### src/rtl/qcpu_spi_pkg.sv
// rtl/qcpu_spi_pkg.sv - shared state encoding and timing defaults for the qcpu_spi arbiter
package qcpu_spi_pkg;

  // Arbiter FSM state encoding
  localparam logic [2:0] ST_IDLE    = 3'd0;
  localparam logic [2:0] ST_SETUP   = 3'd1;
  localparam logic [2:0] ST_READY   = 3'd2;
  localparam logic [2:0] ST_WAIT_HI = 3'd3;
  localparam logic [2:0] ST_WAIT_LO = 3'd4;
  localparam logic [2:0] ST_GUARD   = 3'd5;

  // Default chip-select setup and guard times, in clocks
  localparam int DEF_SETUP_CYC = 2;
  localparam int DEF_GUARD_CYC = 2;

endpackage

### src/rtl/qcpu_spi_arbiter.sv
// rtl/qcpu_spi_arbiter.sv - round-robin sharing of one qcpu_spi byte engine between two requesters
module qcpu_spi_arbiter
  import qcpu_spi_pkg::*;
#(
  parameter int SETUP_CYC = DEF_SETUP_CYC,
  parameter int GUARD_CYC = DEF_GUARD_CYC
) (
  input  logic       clk,
  input  logic       rst,
  input  logic       req0,
  input  logic       req1,
  input  logic       xfer0,
  input  logic       xfer1,
  input  logic [7:0] wdata0,
  input  logic [7:0] wdata1,
  input  logic [7:0] div0,
  input  logic [7:0] div1,
  output logic       gnt0,
  output logic       gnt1,
  output logic       done,
  output logic [7:0] rdata,
  output logic       cs0_n,
  output logic       cs1_n,
  output logic       spi_start,
  output logic [7:0] spi_din,
  output logic [7:0] spi_divisor,
  input  logic       spi_busy,
  input  logic [7:0] spi_dout
);

  localparam logic [3:0] SETUP_LOAD = 4'(SETUP_CYC - 1);
  localparam logic [3:0] GUARD_LOAD = 4'(GUARD_CYC - 1);

  logic [2:0] state_q, state_d;
  logic       owner_q, owner_d;
  logic       last_q, last_d;
  logic [3:0] cnt_q, cnt_d;
  logic       gnt0_q, gnt0_d;
  logic       gnt1_q, gnt1_d;
  logic       cs0_n_q, cs0_n_d;
  logic       cs1_n_q, cs1_n_d;
  logic       done_q, done_d;
  logic [7:0] rdata_q, rdata_d;
  logic       start_q, start_d;
  logic [7:0] din_q, din_d;

  logic       req_own;
  logic       xfer_own;
  logic [7:0] wdata_own;

  // Owner-side view of the request interface
  always_comb begin
    req_own   = owner_q ? req1 : req0;
    xfer_own  = owner_q ? xfer1 : xfer0;
    wdata_own = owner_q ? wdata1 : wdata0;
  end

  // Arbitration FSM: grant, CS setup, byte handshake with the engine, CS guard
  always_comb begin
    state_d = state_q;
    owner_d = owner_q;
    last_d  = last_q;
    cnt_d   = cnt_q;
    gnt0_d  = gnt0_q;
    gnt1_d  = gnt1_q;
    cs0_n_d = cs0_n_q;
    cs1_n_d = cs1_n_q;
    done_d  = 1'b0;
    rdata_d = rdata_q;
    start_d = 1'b0;
    din_d   = din_q;
    case (state_q)
      ST_IDLE: begin
        if (req0 || req1) begin
          // On a tie the port not served last wins
          if (req0 && req1) owner_d = ~last_q;
          else              owner_d = req1;
          gnt0_d  = ~owner_d;
          gnt1_d  = owner_d;
          cs0_n_d = owner_d;
          cs1_n_d = ~owner_d;
          cnt_d   = SETUP_LOAD;
          state_d = ST_SETUP;
        end
      end
      ST_SETUP: begin
        if (cnt_q == 4'd0) state_d = ST_READY;
        else               cnt_d   = cnt_q - 4'd1;
      end
      ST_READY: begin
        // Release takes priority over a byte strobe in the same cycle
        if (!req_own) begin
          gnt0_d  = 1'b0;
          gnt1_d  = 1'b0;
          cs0_n_d = 1'b1;
          cs1_n_d = 1'b1;
          cnt_d   = GUARD_LOAD;
          state_d = ST_GUARD;
        end else if (xfer_own) begin
          din_d   = wdata_own;
          start_d = 1'b1;
          state_d = ST_WAIT_HI;
        end
      end
      ST_WAIT_HI: begin
        if (spi_busy) state_d = ST_WAIT_LO;
      end
      ST_WAIT_LO: begin
        if (!spi_busy) begin
          rdata_d = spi_dout;
          done_d  = 1'b1;
          state_d = ST_READY;
        end
      end
      ST_GUARD: begin
        if (cnt_q == 4'd0) begin
          last_d  = owner_q;
          state_d = ST_IDLE;
        end else begin
          cnt_d = cnt_q - 4'd1;
        end
      end
      default: state_d = ST_IDLE;
    endcase
  end

  // State and output registers with synchronous reset
  always_ff @(posedge clk) begin
    if (rst) begin
      state_q <= ST_IDLE;
      owner_q <= 1'b0;
      last_q  <= 1'b1;
      cnt_q   <= 4'd0;
      gnt0_q  <= 1'b0;
      gnt1_q  <= 1'b0;
      cs0_n_q <= 1'b1;
      cs1_n_q <= 1'b1;
      done_q  <= 1'b0;
      rdata_q <= 8'd0;
      start_q <= 1'b0;
      din_q   <= 8'd0;
    end else begin
      state_q <= state_d;
      owner_q <= owner_d;
      last_q  <= last_d;
      cnt_q   <= cnt_d;
      gnt0_q  <= gnt0_d;
      gnt1_q  <= gnt1_d;
      cs0_n_q <= cs0_n_d;
      cs1_n_q <= cs1_n_d;
      done_q  <= done_d;
      rdata_q <= rdata_d;
      start_q <= start_d;
      din_q   <= din_d;
    end
  end

  // Divisor follows the owner, which only changes when a grant is issued from IDLE
  always_comb begin
    spi_divisor = owner_q ? div1 : div0;
  end

  assign gnt0      = gnt0_q;
  assign gnt1      = gnt1_q;
  assign cs0_n     = cs0_n_q;
  assign cs1_n     = cs1_n_q;
  assign done      = done_q;
  assign rdata     = rdata_q;
  assign spi_start = start_q;
  assign spi_din   = din_q;

endmodule
### config.mk
export PLATFORM = ihp-sg13g2
export DESIGN_NAME = qcpu_spi_arbiter
export DESIGN_NICKNAME = d
export VERILOG_FILES = /design/src/rtl/qcpu_spi_pkg.sv /design/src/rtl/qcpu_spi_arbiter.sv
export SDC_FILE = /design/constraint.sdc
export NUM_CORES = 1
export LEC_CHECK = 0
export BUFFER_PORTS_ARGS = -buffer_cell sg13g2_buf_2
export CORE_MARGIN = 25
export CORE_UTILIZATION = 53
export CTS_CLUSTER_DIAMETER = 60
export DETAILED_ROUTE_END_ITERATION = 6
export PLACE_DENSITY = 0.87
export SYNTH_ARGS = -nofsm -noshare
export SYNTH_HDL_FRONTEND = slang
export SYNTH_SLANG_ARGS = --single-unit
### constraint.sdc
create_clock -name clk -period 2.1 [get_ports clk]
set_clock_uncertainty 0.15 [all_clocks]
set_input_delay 0.42 -clock clk [delete_from_list [all_inputs] [get_ports clk]]
set_output_delay 0.42 -clock clk [all_outputs]
set_load 0.05 [all_outputs]
* After elaboration in Yosys (flattened, before gate mapping) *
Index checks and enable logic that the tools add are counted.

operators by class
  $add $sub $neg = 1
  eq/ne operators = 13
  muxes and demuxes = 29
  bitwise gates (word level) = 6
  reductions and logical operators = 16

operator list
  operator                                          number
  2-to-1 mux 3 bit                                  7
  case mux 3 bit (6 select lines)                   1
  2-to-1 mux 8 bit                                  2
  != test 2 bit, second input constant              7
  2-to-1 mux 4 bit                                  3
  case mux 4 bit (3 select lines)                   1
  2-to-1 mux 1 bit                                  11
  case mux 1 bit (2 select lines)                   4
  == test 3 x 2 -> 1 bit, second input constant     2
  == test 3 bit, second input constant              2
  inverter 1 bit                                    6
  AND reduction 2 bit                               3
  AND reduction 3 bit                               2
  AND reduction 6 bit                               1
  zero test 4 bit                                   1
  AND reduction 4 bit                               1
  OR reduction 2 bit                                2
  subtractor 4 x 1 -> 4 bit, second input constant  1
  == test 3 x 1 -> 1 bit, second input constant     1
  zero test 3 bit                                   1
  != test 3 bit, second input constant              1
  nonzero test 3 bit                                1
  OR reduction 3 bit                                1
  nonzero test 2 bit                                1
  other kinds (2)                                   2

word-level totals
  register bits = 31
  output and inout port bits = 30
  word-level logic and storage cells = 77

* Depth between registers and ports, before layout *
Gate-level depths: netlist (run 1).

  depth in word-level cells = 7
  depth in mapped cells = 6
  gate-level depth less buffers = 5

* Worst setup path after synthesis (run 1) *
Ideal clock, no wire load.

  path type = reg-to-output
  from = reg owner_q
  to = out spi_divisor[0]
  data arrival time = 0.849 ns
  required time = 1.530 ns
  slack = 0.681 ns
  cell stages (with the launch flop) = 4
  path buffers = 2
  path through = dfrbpq_1 buf_2 buf_1 mux2_1

between the ends
  longest elaborated chain between the ends = 1

ends and longest elaborated chain
  what                    line                     RTL
  start, declared         qcpu_spi_arbiter.sv:35   logic owner_q, owner_d;
  start signal, assigned  qcpu_spi_arbiter.sv:144  owner_q <= owner_d;
  2-to-1 mux 8 bit        qcpu_spi_arbiter.sv:160  spi_divisor = owner_q ? div1 : div0;
  end, declared           qcpu_spi_arbiter.sv:26   output logic [7:0] spi_divisor,

No other way between the ends.

* Final worst setup path (run 1) *
  from = reg owner_q
  to = out spi_divisor[5]

The elaborated chain is that of the path after synthesis.

==> flow_metrics.tcl, run 1 <==
set metrics [dict create \
    floorplan.tapcells 0 \
    worst_setup_hold_path_clk_slew_ps 40 \
    htree_levels 3 \
    drv_fanout 0 \
    start_util 0.564 \
    synth_comb_area_leader "simple AND/OR/NAND/NOR gates" \
    drv_cap 0 \
    power.switching_uw 520 \
    io_buffers 76 \
    final_nets 346 \
    avgViaCountPerCell 5.19 \
    ctsRootBufferMaster "buf_4" \
    route.detailed.wl_per_inst_um 24.1 \
    setup-tns-final_ps 0 \
    layout.core_utilization 0.757 \
    path_class "flop to output port" \
    grtUsageTotal 0.0640 \
    gp_routability_congestion 0.573 \
    grt_start_max_net_pins 9 \
    cts_inserted_buffers 9 \
    commonest_non_fill_non_tap_cells_in_the_layout "buf_2 (77), dfrbpq_1 (31), tiehi (31)" \
    power.switching_fraction 0.282 \
    worstPathRequired_ps 1530 \
    core_area_um2 5380 \
    cts.repair_timing.setup_buffer_count 0 \
    seqPwrFrac 0.531 \
    internal-power_uw 1320 \
    synth.yosys.warnings 1 \
    synth_compound_area_frac 0.0891 \
    final_common_cell "buf_2" \
    post_cts_resized 0 \
    critical_path.startpoint_type "flop" \
    grt_pass1_vias 1641 \
    synthesis.area_per_instance_um2 16.7 \
    period_share 0.744 \
    antenna_found_initial 0 \
    power_leakage_uw 0.104 \
    finalHoldViolations 0 \
    relSlewSlack 0.887 \
    synth_simple_gate_area_share 0.249 \
    synthXorXnorAreaFrac 0 \
    achievable-frequency_mhz 640 \
    clk_path_buf_depth 2 \
    clock_latency_late_sink_ps 220 \
    finalSetupViolations 0 \
    final_std_cells_w_o_fill 298 \
    tightestPinTransition_ps 282 \
    share_clk_of_total_power 0.157 \
    place_worst_setup_slack_ps 559 \
    die_height_um 126 \
    worst_hold_slack_after_final_layout_ps 140 \
    endpoint_kind "output port" \
    cts_num_sinks 31 \
    mux_cell_area_share_after_synthesis 0.126 \
    min_period_ps 1560 \
    top_level_ports 77 \
    first_iter_violations 103 \
    rsz0062_at_grt "false" \
    cts_hold_buf 0 \
    die_width_um 126 \
    synth.lib_cells_used.distinct 27 \
    areaGrowthSynthToFinish_pct 34.3 \
    cts_tree "done" \
    power.ir.vdd_worst_uv 4120 \
    timing.reg2reg.setup_slack_ps 550 \
    drc 0 \
    drt_wl_total_um 7180 \
    dp_hpwl_um 6050 \
    grt_remaining_overflow 0 \
    routed-via-count 1547 \
    numPlacedInstances 288 \
    diodes 0 \
    route.antenna.remaining_nets 0 \
    fp.dieArea_um2 15800 \
    first_pass_iters 4 \
    path_max_fanout 8 \
    postLayoutSetupSlackWorst_ps 537 \
    hold_path.class "flop to flop" \
    syn_inst 182 \
    grt_pass1_wl_um 10900 \
    drv_slew 0 \
    synth.yosys.seq_area_share 0.501 \
    fill_cells 259 \
    placementRows 19 \
    data_arrival_time_at_the_worst_slack_endpoint_ps 990 \
    combinationalPowerShare 0.313 \
    post_route_cells_drive_above_1_share 0.305 \
    result_of_the_run "completed" \
    netlist_area_um2 3030 \
    cellPowerDensity_nw_per_um2 452 \
    yosys_register_bits 31 \
]
==> cell usage after synthesis (all sizes together) <==
cell	number	area, um^2
buf	9	70.8
tiehi	1	7.26
nor2	26	192
o21ai	4	36.3
nor4	2	32.7
a21o	4	50.8
or3	1	12.7
and2	2	18.1
a22oi	3	32.5
nand2	22	160
inv	5	27.2
dfrbpq	31	1520
nand3	2	18.1
nand2b	4	36.3
a21oi	15	136
nor3	14	134
nor2b	9	85.3
or2	3	27.2
mux2	21	383
a221oi	1	14.5
and3	3	38.1
==> registers in the layout, summed over array words and instances, names as in the netlist <==
name and count:
spi_start 1, cnt_q 4, gnt0 1, gnt1 1
done 1, rdata 8, last_q 1, owner_q 1
cs1_n 1, spi_din 8, cs0_n 1, state_q 3
==> area by class of cell <==
class	count	area, um^2	share of cell area
Timing Repair Buffer	85	757	0.186
Clock buffer	9	131	0.0321
Inverter	5	27.2	0.00668
Sequential cell	31	1520	0.373
Multi-Input combinational cell	136	1410	0.346
Clock inverter	1	5.44	0.00134
Tie cell	31	225	0.0553
==> through the flow <==
step | total power [uW] | instance area (um^2)
floorplan | 1410 | 3250
finish | 1840 | 4070
CTS | 1850 | 4070
global placement | 1540 | 3940
global route | 1940 | 4070
detailed placement | 1560 | 3940
==> power by group through the flow <==
stage	Clock, uW	Combinational, uW	Sequential, uW
floorplan	0	369	1040
global placement	0	562	982
detailed placement	0	575	986
CTS	296	577	978
global route	327	627	989
finish	289	575	977
==> worst max-delay path, cell delays in order (launching register included) <==
cell      delay, ps
dfrbpq_1        290
buf_2           180
mux2_1          170
buf_2           140
==> routing by layer <==
metal,share of wire,up-vias,wire length [um],track usage
Metal2,0.53,657,3790,0.164
Metal3,0.44,45,3190,0.0993
Metal1,-,845,-,-
Metal4,0.027,0,197,0
Metal5,0,-,0,0
==> path summary, 6_finish.rpt <==
path | cells after the start | startpoint | to
max | 3 | owner_q | spi_divisor[5]
min | 2 | cs0_n | cs0_n
max reg2reg | 7 | owner_q | spi_din[3]
min reg2reg | 2 | cs0_n | cs0_n
==> cells by family after synthesis <==
logic type      after synthesis
other cells                   1
mux                          21
compound gates               27
buf+inv                      14
simple gates                 88
flops                        31
(Power assumes the default switching activity.)
==> run 2: changes to the inputs <==
--- a/config.mk
+++ b/config.mk
@@ -5,12 +5,14 @@
 export SDC_FILE = /design/constraint.sdc
 export NUM_CORES = 1
 export LEC_CHECK = 0
+export ABC_AREA = 1
 export BUFFER_PORTS_ARGS = -buffer_cell sg13g2_buf_2
+export CORE_ASPECT_RATIO = 1.75
 export CORE_MARGIN = 25
-export CORE_UTILIZATION = 53
+export CORE_UTILIZATION = 45
 export CTS_CLUSTER_DIAMETER = 60
 export DETAILED_ROUTE_END_ITERATION = 6
-export PLACE_DENSITY = 0.87
+export PLACE_DENSITY = 0.78
 export SYNTH_ARGS = -nofsm -noshare
 export SYNTH_HDL_FRONTEND = slang
 export SYNTH_SLANG_ARGS = --single-unit
==> constraint.sdc (replaced) <==
create_clock -name clk -period 1.3 [get_ports clk]
set_clock_uncertainty 0.15 [all_clocks]
set_input_delay 0.26 -clock clk [delete_from_list [all_inputs] [get_ports clk]]
set_output_delay 0.26 -clock clk [all_outputs]
set_load 0.05 [all_outputs]
==> run 2 against run 1 <==
Against the previous run: via count is 11% higher; synthesized cell count rose by 17%; combinational power increased by 130%; non-clock buffer count is 16 higher; sequential cell count stayed put; first-iteration DRC count is 2.9% higher; count of clock-buffer cells in the layout unchanged; final cell count grew 16%; critical path type unchanged.
==> flow_metrics.tcl, run 2 <==
set metrics [dict create \
    period_share 0.973 \
    floorplan.tapcells 0 \
    power_leakage_uw 0.163 \
    yosys-top-cells-area "dfrbpq_1 (49%), a21oi_1 (11%), nand2_1 (7.5%)" \
    critical_path.reg2reg.endpoint "spi_din[2]" \
    routed-via-count 1724 \
    finalHoldViolations 0 \
    synth.lib_cells_used.distinct 22 \
    final_common_cell "buf_2" \
    synthMostInstantiatedCell "a21oi_1" \
    first_pass_iters 4 \
    drt_wl_total_um 7740 \
    first_iter_violations 106 \
    gp_routability_congestion 0.602 \
    dp_hpwl_um 6370 \
    synth_simple_gate_area_share 0.200 \
    diodes 0 \
    critical_path.startpoint_type "flop" \
    total_power_uw 3490 \
    die_height_um 160 \
    htree_levels 3 \
    synthesis.area_per_instance_um2 14.6 \
    achievable-frequency_mhz 790 \
    cts_tree "done" \
    worstPathRequired_ps 890 \
    layout.core_utilization 0.660 \
    place_worst_setup_slack_ps 29.8 \
    antenna_found_initial 0 \
    postLayoutSetupSlackWorst_ps 34.7 \
    core_area_um2 6600 \
    fraction_of_synthesized_cell_area_taken_by_the_top_area_cell_type 0.488 \
    synth_comb_area_leader "simple AND/OR/NAND/NOR gates" \
    power.ir.vdd_worst_uv 11100 \
    path_class "flop to output port" \
    post_route_cells_drive_above_1_share 0.292 \
    synthXorXnorAreaFrac 0.00467 \
    sum_of_buffers_and_inverters_on_the_critical_path 2 \
    route.antenna.remaining_nets 0 \
    drv_slew 0 \
    grt_pass1_wl_um 11500 \
    start_util 0.471 \
    worst_setup_hold_path_clk_slew_ps 40 \
    rsz0062_at_grt "true" \
    dr_wl_metal3_um 3340 \
    final_nets 394 \
    final_std_cells_w_o_fill 346 \
    ctsRootBufferMaster "buf_4" \
    synth.largest_area_cell "dfrbpq_1" \
    result_of_the_run "completed" \
    synth.yosys.warnings 1 \
    crit_path_cell_trace "buf_8 -> mux2_1 -> buf_4" \
    ys_dominant_reg_cell "dfrbpq_1" \
    clk_path_buf_depth 2 \
    top_level_ports 77 \
    worstSetupPathDepth 3 \
    endpoint_kind "output port" \
    wirelength_metal2_um 4200 \
    critPathCapture "spi_divisor[0]" \
    avgViaCountPerCell 4.98 \
    areaGrowthSynthToFinish_pct 40.1 \
    grtUsageTotal 0.0612 \
    timing.reg2reg.setup_slack_ps 90 \
    cts_num_sinks 31 \
    rr_startpoint "state_q[1]" \
    cts_inserted_buffers 9 \
    finalSetupViolations 0 \
    mux_cell_area_share_after_synthesis 0.0467 \
    setup.worst_path.start "owner_q" \
    grt_pass1_vias 1746 \
    grt_start_max_net_pins 9 \
    tightestPinTransition_ps 170 \
    data_arrival_time_at_the_worst_slack_endpoint_ps 860 \
    drv_cap 0 \
    hold_path.class "input pin to flop" \
    drv_fanout 0 \
    commonest_non_fill_non_tap_cells_in_the_layout "buf_2 (72), a21oi_1 (36), nand2_1 (31), tiehi (31), dfrbpq_1 (30)" \
    hold_path_depth 2 \
    die_width_um 113 \
    critical_path.top_delay_family "flip-flops" \
    synth.yosys.seq_area_share 0.488 \
    numPlacedInstances 330 \
    cellPowerDensity_nw_per_um2 800 \
    syn_inst 213 \
    synth_compound_area_frac 0.183 \
    yosys_register_bits 31 \
    metal4RoutedLength_um 184 \
    clock_latency_late_sink_ps 210 \
    grt_remaining_overflow 0 \
    worst_hold_slack_after_final_layout_ps 75.1 \
    relSlewSlack 0.932 \
    drc 0 \
    synth_common_cells "a21oi_1 (36), nand2_1 (32), dfrbpq_1 (31)" \
    fill_cells 360 \
    rr_worst_depth 7 \
    route.detailed.wl_per_inst_um 22.4 \
    fp.dieArea_um2 18100 \
    min_period_ps 1270 \
    slowest_delay_ps 240 \
    critical-path-slowest-cell "dfrbpq_2" \
    netlist_area_um2 3110 \
    path_max_fanout 7 \
    sequential_area_um2 1520 \
    cts_hold_buf 0 \
    multiInputGateArea_um2 1360 \
    placementRows 28 \
    io_buffers 76 \
]
==> run 2: worst reg2reg max path: stages, from the launching register on <==
cell	delay, ps
dfrbpq_1	250
inv_4	50
nor2_2	80
nand3_1	160
nor2_2	100
buf_2	150
o21ai_1	80
a21oi_1	60
==> run 2: through the flow <==
stage          TNS [ps]  cell area, um^2
3_3_place_gp          0             4080
6_report              0             4360
5_1_grt           -69.9             4360
4_1_cts           -19.8             4280
2_1_floorplan         0             3330
3_5_place_dp          0             4080
==> run 2: cell families after synthesis <==
group / count (synthesis)
and+or+nand+nor: 77
AOI/OAI and AO/OA: 61
buffers and inverters: 34
DFF: 31
muxes: 8
xor gates and xnor gates: 1
other: 1
==> run 2: per-layer routing <==
layer / vias to the layer above / GRT usage / part of all wire
Metal2: 736 / 0.157 / 0.54
Metal4: 2 / 0.00103 / 0.024
Metal1: 956 / - / -
Metal5: - / 0 / 0.0026
Metal3: 30 / 0.0929 / 0.43
==> run 2: power by group <==
| group | internal, uW | switching [uW] | total (uW) |
|---|---|---|---|
| Combinational | 514 | 814 | 1330 |
| Clock | 255 | 218 | 473 |
| Sequential | 1580 | 110 | 1690 |
==> run 2: worst min path at each step <==
stage                     slack (ps)        to  startpoint
after floorplan                  100  cnt_q[3]    cnt_q[3]
after global placement           120  cnt_q[3]    cnt_q[3]
after detailed placement         120  cnt_q[3]    cnt_q[3]
after CTS                         70  cnt_q[2]         rst
after global routing              70  cnt_q[1]         rst
final                             80  cnt_q[2]         rst
==> run 2: cell type report <==
class,instances,area share
clock buffer,9,0.0300
clock inverter,1,0.00125
inverter,26,0.0342
multi-input combinational,147,0.311
sequential,31,0.349
tie,31,0.0516
timing repair buffer,101,0.223
==> run 2: what timing repair did <==
| item | 4_1_cts | 5_1_grt |
|---|---|---|
| setup endpoints to repair | 8 | 18 |
| pin swaps | 0 | 1 |
| setup buffers | 0 | 6 |
| resized for setup | 13 | 6 |
==> run 3: changes to the inputs <==
--- a/config.mk
+++ b/config.mk
@@ -7,7 +7,6 @@
 export LEC_CHECK = 0
 export ABC_AREA = 1
 export BUFFER_PORTS_ARGS = -buffer_cell sg13g2_buf_2
-export CORE_ASPECT_RATIO = 1.75
 export CORE_MARGIN = 25
 export CORE_UTILIZATION = 45
 export CTS_CLUSTER_DIAMETER = 60
==> run 3 against run 2 <==
Against the previous run: setup slack got worse by 17 ps; utilization increased by 1.9 points; critical endpoint unchanged; global-route usage decreased by 0.23 points; worst hold slack got worse by 26 ps; via count about the same; sequential share of layout area decreased by 0.71 points; cell area increased by 2.1%; highest routed layer is now Metal4.
==> flow_metrics.tcl, run 3 (synthesized netlist as in run 2, its figures left out) <==
set metrics [dict create \
    result_of_the_run "completed" \
    placementRows 21 \
    final_nets 397 \
    period_share 0.986 \
    hold_path.startpoint "rst" \
    drv_cap 0 \
    ctsRootBufferMaster "buf_4" \
    cts_tree "done" \
    route.detailed.wl_per_inst_um 21.7 \
    cts_num_sinks 31 \
    drt_wl_total_um 7560 \
    finalSetupViolations 0 \
    achievable-frequency_mhz 780 \
    floorplan.tapcells 0 \
    first_pass_iters 4 \
    postLayoutSetupSlackWorst_ps 17.9 \
    grtUsageTotal 0.0590 \
    areaGrowthSynthToFinish_pct 43.0 \
    htree_levels 3 \
    setup.worst_path.start "owner_q" \
    post_route_cells_drive_above_1_share 0.301 \
    total_power_uw 3570 \
    share_clk_of_total_power 0.133 \
    gp_routability_congestion 0.604 \
    drv_fanout 0 \
    antenna_found_initial 0 \
    grtUsagemetal2 0.144 \
    min_period_ps 1280 \
    io_buffers 76 \
    grt_pass1_vias 1788 \
    worst_hold_slack_after_final_layout_ps 49.3 \
    gr-usage-metal3 0.0967 \
    relSlewSlack 0.936 \
    clk_path_buf_depth 2 \
    cellPowerDensity_nw_per_um2 802 \
    path_class "flop to output port" \
    internal-power_uw 2400 \
    hold_path.class "input pin to flop" \
    power.switching_uw 1170 \
    grt.metal4_usage 0 \
    endpoint_kind "output port" \
    diodes 0 \
    clock_latency_late_sink_ps 220 \
    final_common_cell "buf_2" \
    drv_slew 0 \
    drc 0 \
    critical_path.startpoint_type "flop" \
    layout.core_utilization 0.679 \
    setup-tns-final_ps 0 \
    finalHoldViolations 0 \
    dp_hpwl_um 6220 \
    start_util 0.475 \
    place_worst_setup_slack_ps -33.2 \
    top_level_ports 77 \
    route.antenna.remaining_nets 0 \
    grt_remaining_overflow 0 \
    power_leakage_uw 0.161 \
    worstPathRequired_ps 890 \
    fp.dieArea_um2 17700 \
    cts_inserted_buffers 9 \
    rsz0062_at_grt "true" \
    tightestPinTransition_ps 161 \
    power.switching_fraction 0.328 \
    combinationalPowerShare 0.399 \
    core_area_um2 6550 \
    routed-via-count 1723 \
    avgViaCountPerCell 4.94 \
    die_width_um 133 \
    data_arrival_time_at_the_worst_slack_endpoint_ps 870 \
    commonest_non_fill_non_tap_cells_in_the_layout "buf_2 (73), a21oi_1 (36), nand2_1 (32)" \
    first_iter_violations 112 \
    rr_startpoint "owner_q" \
    grt_start_max_net_pins 9 \
    most_utilized_layer_in_the_global_route_result "Metal2" \
    worst_setup_hold_path_clk_slew_ps 40 \
    grt_pass1_wl_um 11400 \
    power.ir.vdd_worst_uv 9050 \
    die_height_um 133 \
    path_max_fanout 6 \
    cts_hold_buf 0 \
    seqPwrFrac 0.468 \
]
## run 3: layout make-up
type / count / area, um^2
clock buffer: 9 / 131
clock inverter: 1 / 5.44
fill: 329 / 2110
inverter: 26 / 149
multi-input combinational: 147 / 1370
sequential: 31 / 1520
tie: 31 / 225
timing repair buffer: 104 / 1050
## run 3: power groups by stage
stage / clock [uW] / sequential [uW] / combinational, uW
6_report: 474 / 1670 / 1420
5_1_grt: 533 / 1690 / 1570
4_1_cts: 483 / 1670 / 1350
3_5_place_dp: 0 / 1680 / 1300
3_3_place_gp: 0 / 1670 / 1270
2_1_floorplan: 0 / 1870 / 711
## run 3: per-layer routing
layer,vias to the layer above,routed length (um)
Metal1,961,-
Metal2,731,3910
Metal3,31,3490
Metal4,0,154
Metal5,-,0
## run 3: worst max-delay path, stage by stage (launching register included)
cell and delay, ps:
dfrbpq_2 210, buf_8 90, buf_16 70, mux2_1 180, buf_8 100
## run 3: worst paths after layout
kind,slack (ps),to,cells after the start
worst max-delay path,20,spi_divisor[0],4
worst min-delay path,50,gnt1,2
worst max register to register,70,cnt_q[1],10
worst min register to register,130,cnt_q[3],2
## run 3: what timing repair did
action	4_1_cts	5_1_grt
pin swaps	0	3
setup buffers	0	4
gates resized for setup	15	10
setup endpoints to repair	8	26
## run 3: stage by stage
step	instance area, um^2	std cells
final	4450	349
after floorplan	3330	243
after CTS	4330	345
after detailed placement	4110	335
after global routing	4450	349
after global placement	4110	335
